<file path="config.mk">
export PLATFORM = ihp-sg13g2
export DESIGN_NAME = mult_seq_gen_flat
export DESIGN_NICKNAME = d
export VERILOG_FILES = /design/src/rtl/mult_seq_gen_pkg.sv /design/src/rtl/mult_seq_gen_if.sv /design/src/rtl/mult_seq_gen_ctrl.sv /design/src/rtl/mult_seq_gen.sv /design/src/flat_wrapper.sv
export SDC_FILE = /design/constraint.sdc
export NUM_CORES = 1
export LEC_CHECK = 0
export ABC_AREA = 1
export BUFFER_PORTS_ARGS = -buffer_cell sg13g2_buf_4
export CAP_MARGIN = 20
export CORE_ASPECT_RATIO = 1.2
export CORE_MARGIN = 17
export CORE_UTILIZATION = 37
export DETAILED_ROUTE_END_ITERATION = 10
export SLEW_MARGIN = 15
export SYNTH_ARGS = -nofsm -noshare
export SYNTH_HDL_FRONTEND = slang
export SYNTH_SLANG_ARGS = --single-unit
</file>
<file path="constraint.sdc">
create_clock -name clk -period 8.45 [get_ports clk]
set_input_delay 0 -clock clk [delete_from_list [all_inputs] [get_ports clk]]
set_output_delay 0 -clock clk [all_outputs]
set_load 0.05 [all_outputs]
</file>
<file path="src/rtl/mult_seq_gen_pkg.sv">
// -----------------------------------------------------------------------------
// mult_seq_pkg
// Shared definitions for the sequential chunked multiplier:
//   - mult_state_t : controller state encoding (IDLE, CALC, SIGN, DONE)
//   - DEF_*        : default operand and chunk widths
//   - clog2_min1   : index/counter width helper that never returns 0
// -----------------------------------------------------------------------------
package mult_seq_pkg;

    typedef enum logic [1:0] {
        ST_IDLE = 2'd0,
        ST_CALC = 2'd1,
        ST_SIGN = 2'd2,
        ST_DONE = 2'd3
    } mult_state_t;

    localparam int DEF_A_W  = 32;
    localparam int DEF_B_W  = 32;
    localparam int DEF_A_CH = 8;
    localparam int DEF_B_CH = 16;

    // A counter that only ever holds 0 still needs one bit.
    function automatic int clog2_min1(input int n);
        return (n <= 1) ? 1 : $clog2(n);
    endfunction

endpackage

</file>
<file path="src/rtl/mult_seq_gen_if.sv">
// -----------------------------------------------------------------------------
// mult_seq_gen_if
// Request/response bundle of the sequential multiplier.
//   start       : request a new multiply (master -> slave)
//   signed_mode : 1 = two's-complement operands, sampled with start
//   a, b        : operands, sampled with start
//   busy        : operation in progress (slave -> master)
//   done        : one-cycle pulse, product valid
//   product     : result register, held until the next accepted start
// -----------------------------------------------------------------------------
interface mult_seq_gen_if #(
    parameter int A_W = 32,
    parameter int B_W = 32
);
    logic                 start;
    logic                 signed_mode;
    logic [A_W-1:0]       a;
    logic [B_W-1:0]       b;
    logic                 busy;
    logic                 done;
    logic [A_W+B_W-1:0]   product;

    modport master (
        output start, signed_mode, a, b,
        input  busy, done, product
    );

    modport slave (
        input  start, signed_mode, a, b,
        output busy, done, product
    );
endinterface

</file>
<file path="src/rtl/mult_seq_gen_ctrl.sv">
// -----------------------------------------------------------------------------
// mult_seq_gen_ctrl
// FSM and step counter of the sequential multiplier.
//   clk, reset : clock (rising edge), asynchronous active-high reset
//   start      : new-operation request (honoured in IDLE and DONE only)
//   load       : latch operands / clear product this edge
//   calc_en    : accumulate the partial product selected by a_idx/b_idx
//   sign_en    : apply the sign correction this edge
//   busy, done : status (busy in CALC/SIGN, done in DONE)
//   a_idx      : A chunk index  = k mod NA (inner loop)
//   b_idx      : B chunk index  = k div NA (outer loop)
// -----------------------------------------------------------------------------
module mult_seq_gen_ctrl
    import mult_seq_pkg::*;
#(
    parameter int NA   = 4,
    parameter int NB   = 2,
    parameter int IA_W = 2,
    parameter int IB_W = 1
) (
    input  logic            clk,
    input  logic            reset,
    input  logic            start,
    output logic            load,
    output logic            calc_en,
    output logic            sign_en,
    output logic            busy,
    output logic            done,
    output logic [IA_W-1:0] a_idx,
    output logic [IB_W-1:0] b_idx
);

    localparam int STEPS = NA * NB;
    localparam int CNT_W = clog2_min1(STEPS);

    mult_state_t      state_reg, state_next;
    logic [CNT_W-1:0] k_reg, k_next;
    logic             last_step;

    always_ff @(posedge clk or posedge reset) begin
        if (reset) begin
            state_reg <= ST_IDLE;
            k_reg     <= '0;
        end else begin
            state_reg <= state_next;
            k_reg     <= k_next;
        end
    end

    assign last_step = (k_reg == CNT_W'(STEPS - 1));

    always_comb begin
        state_next = state_reg;
        k_next     = k_reg;
        load       = 1'b0;
        calc_en    = 1'b0;
        sign_en    = 1'b0;
        busy       = 1'b0;
        done       = 1'b0;
        case (state_reg)
            ST_IDLE: begin
                if (start) begin
                    load       = 1'b1;
                    k_next     = '0;
                    state_next = ST_CALC;
                end
            end
            ST_CALC: begin
                busy    = 1'b1;
                calc_en = 1'b1;
                if (last_step) begin
                    k_next     = '0;
                    state_next = ST_SIGN;
                end else begin
                    k_next = k_reg + CNT_W'(1);
                end
            end
            ST_SIGN: begin
                busy       = 1'b1;
                sign_en    = 1'b1;
                state_next = ST_DONE;
            end
            ST_DONE: begin
                done = 1'b1;
                // A start seen here chains straight into the next operation.
                if (start) begin
                    load       = 1'b1;
                    k_next     = '0;
                    state_next = ST_CALC;
                end else begin
                    state_next = ST_IDLE;
                end
            end
            default: begin
                state_next = ST_IDLE;
            end
        endcase
    end

    // A chunks form the inner loop, B chunks the outer loop.
    assign a_idx = IA_W'(k_reg % NA);
    assign b_idx = IB_W'(k_reg / NA);

endmodule

</file>
<file path="src/rtl/mult_seq_gen.sv">
// -----------------------------------------------------------------------------
// mult_seq_gen
// Sequential multiplier: one A_CH x B_CH unsigned partial product per cycle
// over the magnitudes of the operands, followed by a single sign-correction
// cycle. With start taken at one edge, done is high in the cycle that is
// sampled STEPS+2 edges later.
//   clk   : clock, rising edge
//   reset : asynchronous, active-high; clears state, product and sign flag
//   bus   : mult_seq_gen_if slave (start, signed_mode, a, b, busy, done,
//           product)
// -----------------------------------------------------------------------------
module mult_seq_gen
    import mult_seq_pkg::*;
#(
    parameter int A_W  = DEF_A_W,
    parameter int B_W  = DEF_B_W,
    parameter int A_CH = DEF_A_CH,
    parameter int B_CH = DEF_B_CH
) (
    input  logic            clk,
    input  logic            reset,
    mult_seq_gen_if.slave   bus
);

    localparam int NA   = A_W / A_CH;
    localparam int NB   = B_W / B_CH;
    localparam int P_W  = A_W + B_W;
    localparam int PP_W = A_CH + B_CH;
    localparam int IA_W = clog2_min1(NA);
    localparam int IB_W = clog2_min1(NB);

    generate
        if ((A_W % A_CH) != 0) begin : g_bad_a_ch
            $error("mult_seq_gen: A_W must be a multiple of A_CH");
        end
        if ((B_W % B_CH) != 0) begin : g_bad_b_ch
            $error("mult_seq_gen: B_W must be a multiple of B_CH");
        end
    endgenerate

    logic [A_W-1:0]  a_mag_reg;
    logic [B_W-1:0]  b_mag_reg;
    logic            neg_reg;
    logic [P_W-1:0]  product_reg;

    logic            load, calc_en, sign_en, busy, done;
    logic [IA_W-1:0] a_idx;
    logic [IB_W-1:0] b_idx;

    mult_seq_gen_ctrl #(
        .NA   (NA),
        .NB   (NB),
        .IA_W (IA_W),
        .IB_W (IB_W)
    ) u_ctrl (
        .clk     (clk),
        .reset   (reset),
        .start   (bus.start),
        .load    (load),
        .calc_en (calc_en),
        .sign_en (sign_en),
        .busy    (busy),
        .done    (done),
        .a_idx   (a_idx),
        .b_idx   (b_idx)
    );

    // Operand magnitudes. Negating the most negative value wraps back onto
    // itself, which read as unsigned is exactly 2^(W-1), so no special case.
    logic [A_W-1:0] a_abs;
    logic [B_W-1:0] b_abs;
    logic           neg_in;

    assign a_abs  = (bus.signed_mode && bus.a[A_W-1]) ? (~bus.a + A_W'(1)) : bus.a;
    assign b_abs  = (bus.signed_mode && bus.b[B_W-1]) ? (~bus.b + B_W'(1)) : bus.b;
    assign neg_in = bus.signed_mode & (bus.a[A_W-1] ^ bus.b[B_W-1]);

    // Chunk views of the latched magnitudes.
    logic [A_CH-1:0] a_chunks [NA];
    logic [B_CH-1:0] b_chunks [NB];

    genvar gi;
    generate
        for (gi = 0; gi < NA; gi++) begin : g_a_chunk
            assign a_chunks[gi] = a_mag_reg[gi*A_CH +: A_CH];
        end
        for (gi = 0; gi < NB; gi++) begin : g_b_chunk
            assign b_chunks[gi] = b_mag_reg[gi*B_CH +: B_CH];
        end
    endgenerate

    logic [A_CH-1:0] a_chunk;
    logic [B_CH-1:0] b_chunk;
    logic [PP_W-1:0] partial;
    logic [31:0]     shift_amt;
    logic [P_W-1:0]  partial_shifted;

    assign a_chunk         = a_chunks[a_idx];
    assign b_chunk         = b_chunks[b_idx];
    assign partial         = PP_W'(a_chunk) * PP_W'(b_chunk);
    assign shift_amt       = 32'(a_idx) * A_CH + 32'(b_idx) * B_CH;
    assign partial_shifted = P_W'(partial) << shift_amt;

    // The magnitude product is below 2^(A_W+B_W), so the running sum never
    // overflows the product register.
    always_ff @(posedge clk or posedge reset) begin
        if (reset) begin
            a_mag_reg   <= '0;
            b_mag_reg   <= '0;
            neg_reg     <= 1'b0;
            product_reg <= '0;
        end else if (load) begin
            a_mag_reg   <= a_abs;
            b_mag_reg   <= b_abs;
            neg_reg     <= neg_in;
            product_reg <= '0;
        end else if (calc_en) begin
            product_reg <= product_reg + partial_shifted;
        end else if (sign_en && neg_reg) begin
            product_reg <= ~product_reg + P_W'(1);
        end
    end

    assign bus.busy    = busy;
    assign bus.done    = done;
    assign bus.product = product_reg;

endmodule

</file>
<file path="src/flat_wrapper.sv">
// flat-port wrapper written by rule: the top's interface ports become plain ports
module mult_seq_gen_flat import mult_seq_pkg::*;
#(
    parameter int A_W  = DEF_A_W,
    parameter int B_W  = DEF_B_W,
    parameter int A_CH = DEF_A_CH,
    parameter int B_CH = DEF_B_CH
)
  (clk, reset, bus_start, bus_signed_mode, bus_a, bus_b, bus_busy, bus_done, bus_product);
  mult_seq_gen_if #(.A_W(A_W), .B_W(B_W)) bus_i ();
  input  logic clk;
  input  logic reset;
  input wire logic [$bits(bus_i.start)-1:0] bus_start;
  input wire logic [$bits(bus_i.signed_mode)-1:0] bus_signed_mode;
  input wire logic [$bits(bus_i.a)-1:0] bus_a;
  input wire logic [$bits(bus_i.b)-1:0] bus_b;
  output wire logic [$bits(bus_i.busy)-1:0] bus_busy;
  output wire logic [$bits(bus_i.done)-1:0] bus_done;
  output wire logic [$bits(bus_i.product)-1:0] bus_product;
  assign bus_i.start = bus_start;
  assign bus_i.signed_mode = bus_signed_mode;
  assign bus_i.a = bus_a;
  assign bus_i.b = bus_b;
  assign bus_busy = bus_i.busy;
  assign bus_done = bus_i.done;
  assign bus_product = bus_i.product;
  mult_seq_gen #(.A_W(A_W), .B_W(B_W), .A_CH(A_CH), .B_CH(B_CH)) u_core (.clk(clk), .reset(reset), .bus(bus_i));
endmodule
</file>
==> results.cfg, run 1 <==
[status]
status = complete, but fails checks
violations = fanout limit

[grt]
grt_pass1_vias = 17230
grt_pass1_wl_mm = 105.5
grtUsageTotal_pct = 8.422
antenna_found_initial = 0
overflow = 0
grt_max_degree = 17

[critical_path]
crit_type = register to register
ff2ff_path_depth = 120
startpoint_type = register
crit_fanout = 4
cp.arrival_ns = 7.14
reg2reg_from = u_core.bus.product[0]
required_ns = 8.63
end_kind = register
cp_slowest_cell = dfrbpq_1
rr_endpoint = u_core.bus.product[63]
cpMostUsedCell = nor2_2
reg2reg_slack_ns = 1.49
cp-startpoint = u_core.bus.product[0]
max_stage_delay_ns = 0.24

[final_layout]
antenna_cells = 0
largest_register_ffs = 64
final_common_cell = nand2_1
final_cell_mix = nand2_1, nor2_1, inv_1
syn_to_final_growth_pct = 15.68
drive_gt1_share_pct = 13.39
nets = 3110
final_util_pct = 43.49

[synth]
yosys-top-cells-area = dfrbpq_1, nand2_1, nor2_1
synth_top_area_cell = dfrbpq_1
syn-cell-area_sq_um = 30490
yosysUniqueCellTypes = 36
yosys_warnings = 1
ys_seq_elements = 134
avgSynthCellArea_sq_um = 11.00
synth_top_area_share_pct = 21.53
ys.flop_type = dfrbpq_1
syn_inst = 2772
syn_nets = 2840
ys_seq_area_share_pct = 21.53

[floorplan]
ios = 134
die_h_um = 348.4
tapCellCount = 0
dieArea_sq_um = 103100
core-area_sq_um = 81090
initial_utilization_pct = 37.60
num_rows = 82
die_w_um = 296.0

[sta]
fmax_mhz = 143.7
relSlewSlack_pct = 83.01
period_minus_slack_ns = 6.961
drv_fanout = 1
layout_worst_path_cycle_share_pct = 82.38
finalHoldViolCount = 0
slew_viol_final = 0
fin_setup_tns_ns = 0
setup-violations-final = 0
hold_ws_ns = 0.07555
skew_ns = 0.005901
rsz0062_at_grt = no
tightest_slew_ns = 0.4260

[clock_network]
h-tree-depth = 5
cts_repair_resize_count = 0
cts_tree = done
cts_setup_buffers = 0
clk_pin_slew_ns = 0.02
ctsLongestPathBuffers = 3
clk_latency_ns = 0.30
cts.sinks = 134
numCtsBuffers = 49
cts_root_buf = buf_16

[place]
numPortBuffers = 133
dp_hpwl_mm = 54.54
gp_congestion = 0.5027

[flow_run]
drv_cap = 0

[drt]
post_drt_via_cell_ratio = 5.660
wl_metal3_mm = 29.04
ant_nets = 0
vias = 17240
route.detailed.drc = 0
drtPass1Iterations = 5
routed_wl_mm = 65.83
route.layer.metal2.wl_mm = 34.81
wl_metal4_mm = 1.980
wl_per_cell_um = 21.61
drt_iter0_drc = 822

[min_path]
min_path_type = primary input to async pin
==> kinds of logic after synthesis <==
family | after synthesis | share of synthesized area (%)
DFF | 134 | 21.53
AOI/OAI and AO/OA | 462 | 14.45
xor gates and xnor gates | 271 | 12.90
and+or+nand+nor | 1461 | 39.01
buffers and inverters | 443 | 12.04
muxes | 1 | 0.05952
==> worst max-delay path, delay by kind of cell, from the launching register on <==
family	cells	cell delay, ns
buffers and inverters	54	2.18
and+or+nand+nor	64	4.40
DFF	1	0.24
AOI/OAI and AO/OA	2	0.13
==> repair_timing <==
item,CTS,global route
hold buffers,79,0
endpoints found under the setup margin,0,0
hold endpoints to repair,66,0
==> through the flow <==
stage / cell area, sq um / cells / setup slack [ns]
finish: 35270 / 3046 / 1.489
global route: 35270 / 3046 / 0.5693
CTS: 35270 / 3046 / 1.513
detailed placement: 31720 / 2912 / 1.538
global placement: 31720 / 2912 / 1.606
floorplan: 30490 / 2772 / 1.801
==> routing by layer <==
| metal | track usage, % | share of wire [%] | vias up |
|---|---|---|---|
| Metal1 | - | - | 9342 |
| Metal2 | 20.57 | 53 | 7580 |
| Metal3 | 13.81 | 44 | 317 |
| Metal4 | 0 | 3.0 | 2 |
| Metal5 | 0 | 0.0046 | - |
==> worst max path at each step <==
stage	to	depth (start not counted)
floorplan	u_core.bus.product[63]	120
global placement	u_core.bus.product[61]	74
detailed placement	u_core.bus.product[61]	80
CTS	u_core.bus.product[63]	120
global route	u_core.bus.product[61]	74
finish	u_core.bus.product[63]	120
==> area by class of cell <==
cell class                 count  area, sq um
clock buffer                  49         2223
clock inverter                 6        32.66
fill                        5208        45820
inverter                     327         2083
multi-input combinational   2195        20250
sequential                   134         6565
timing repair buffer         335         4113
==> synthesized netlist by cell type (4+ instances only) <==
master / instances
buf_8: 26
nand3b_1: 12
nand2_2: 70
and2_1: 22
nand3_1: 160
a21oi_1: 216
or2_1: 4
inv_2: 31
a22oi_1: 19
inv_4: 36
nand2_1: 568
nand2b_1: 79
inv_8: 4
xnor2_1: 151
buf_16: 6
o21ai_1: 184
a21oi_2: 11
buf_1: 63
a21o_1: 30
buf_2: 11
dfrbpq_1: 134
nor2b_1: 67
nor2_1: 368
buf_4: 10
xor2_1: 120
inv_1: 256
nor3_1: 35
nor2_2: 66
Power of run 1 is not shown: default switching activity piles up to over one toggle a cycle in this logic, so the estimate is an artifact.
==> run 2, diff against run 1 <==
clock period = 7 ns   (was 8.45 ns; I/O delays follow)
==> results.cfg, run 2 (same netlist as run 1, synthesis figures left out) <==
[final_layout]
nets = 3202
final_common_cell = nand2_1
final_cell_mix = nand2_1, nor2_1, inv_1
final.fill_count = 5232
final_util_pct = 44.47
fin_cells = 3138
largest_register_ffs = 64
syn_to_final_growth_pct = 18.28
drive_gt1_share_pct = 14.09
antenna_cells = 0

[drt]
route.layer.metal2.wl_mm = 34.83
drt_iter0_drc = 864
routed_wl_mm = 66.47
drtPass1Iterations = 5
highest_layer = Metal5
vias = 17570
wl_metal3_mm = 29.11
wl_metal4_mm = 2.515
route.detailed.drc = 0
wl_per_cell_um = 21.18
ant_nets = 0
post_drt_via_cell_ratio = 5.600

[critical_path]
rr_endpoint = u_core.bus.product[63]
max_stage_delay_ns = 0.21
ff2ff_path_depth = 120
cp_slowest_cell = dfrbpq_2
crit_fanout = 4
cp.arrival_ns = 7.05
reg2reg_slack_ns = 0.13
cpMostUsedCell = nor2_2
startpoint_type = register
end_kind = register
reg2reg_from = u_core.bus.product[0]
crit_type = register to register
required_ns = 7.18

[sta]
period_minus_slack_ns = 6.874
drv_fanout = 1
tightest_slew_ns = 0.3768
fmax_mhz = 145.5
setup-violations-final = 0
hold_ws_ns = 0.04295
relSlewSlack_pct = 84.97
slew_viol_final = 0
layout_worst_path_cycle_share_pct = 98.20
skew_ns = 0.01223
rsz0062_at_grt = yes
finalHoldViolCount = 0

[floorplan]
ios = 134
core-area_sq_um = 81090
die_h_um = 348.4
dieArea_sq_um = 103100
initial_utilization_pct = 37.60
tapCellCount = 0
num_rows = 82
die_w_um = 296.0

[status]
violations = fanout limit
status = complete, but fails checks

[flow_run]
drv_cap = 0

[grt]
grt_max_degree = 17
grt_pass1_wl_mm = 104.2
antenna_found_initial = 0
overflow = 0
grt_pass1_vias = 17210
grtUsageTotal_pct = 8.311

[clock_network]
cts.sinks = 134
cts_tree = done
h-tree-depth = 5
clk_pin_slew_ns = 0.02
numCtsBuffers = 49
ctsLongestPathBuffers = 3
clk_latency_ns = 0.30
cts_root_buf = buf_16

[place]
dp_hpwl_mm = 54.20
gp_congestion = 0.4990
dp_cells = 2955
numPortBuffers = 133

[min_path]
min_path_type = primary input to async pin
[run 2: cell types whose count changed in the layout (fill, tap and decap cells not counted), moves of 5 or more]
cell	delta
buf_1	+81
dfrbpq_2	+5
buf_2	+8
dfrbpq_1	-5
nand2_2	+6
nand2_1	-6
[run 2: final cells by class]
cell class	instances	area, sq um	area share, %
Clock inverter	6	32.66	0.09058
Inverter	327	2083	5.777
Multi-Input combinational cell	2195	20330	56.38
Timing Repair Buffer	427	4815	13.35
Sequential cell	134	6574	18.23
Clock buffer	49	2223	6.164
[run 2: worst max-delay path: cells and delay by family (launching register included)]
kind	cells	cell delay, ns
buffers and inverters	54	2.16
AOI/OAI and AO/OA	2	0.13
DFF	1	0.21
and+or+nand+nor	64	4.35
[run 2: routing by layer]
metal / up-vias / track usage [%]
Metal3: 361 / 13.59
Metal1: 9513 / -
Metal2: 7693 / 20.32
Metal5: - / 0
Metal4: 6 / 0.03317
[run 2: worst max path at each step]
| stage | startpoint | endpoint | slack, ns | cells after the start |
|---|---|---|---|---|
| 3_3_place_gp | u_core.bus.product[0] | u_core.bus.product[63] | 0.35 | 120 |
| 2_1_floorplan | u_core.bus.product[0] | u_core.bus.product[63] | 0.35 | 120 |
| 4_1_cts | u_core.bus.product[0] | u_core.bus.product[63] | 0.12 | 120 |
| 3_5_place_dp | u_core.bus.product[0] | u_core.bus.product[63] | 0.18 | 120 |
| 6_report | u_core.bus.product[0] | u_core.bus.product[63] | 0.13 | 120 |
| 5_1_grt | u_core.bus.product[0] | u_core.bus.product[63] | -0.51 | 120 |
[run 2: per-stage QoR]
stage	setup WS [ns]	setup TNS [ns]	instance area (sq um)
global placement	0.3495	0	32040
global route	-0.5132	-2.083	36060
floorplan	0.3513	0	30490
finish	0.1262	0	36060
detailed placement	0.1792	0	32040
CTS	0.1240	0	35570
[run 2: what timing repair did]
action                     in CTS  in global routing
setup endpoints to repair       0                 13
hold buffers                   78                  0
setup buffers                   0                 50
hold endpoints to repair       66                  0
gates resized for setup         0                 26
Power of run 2 is left out for the same reason.
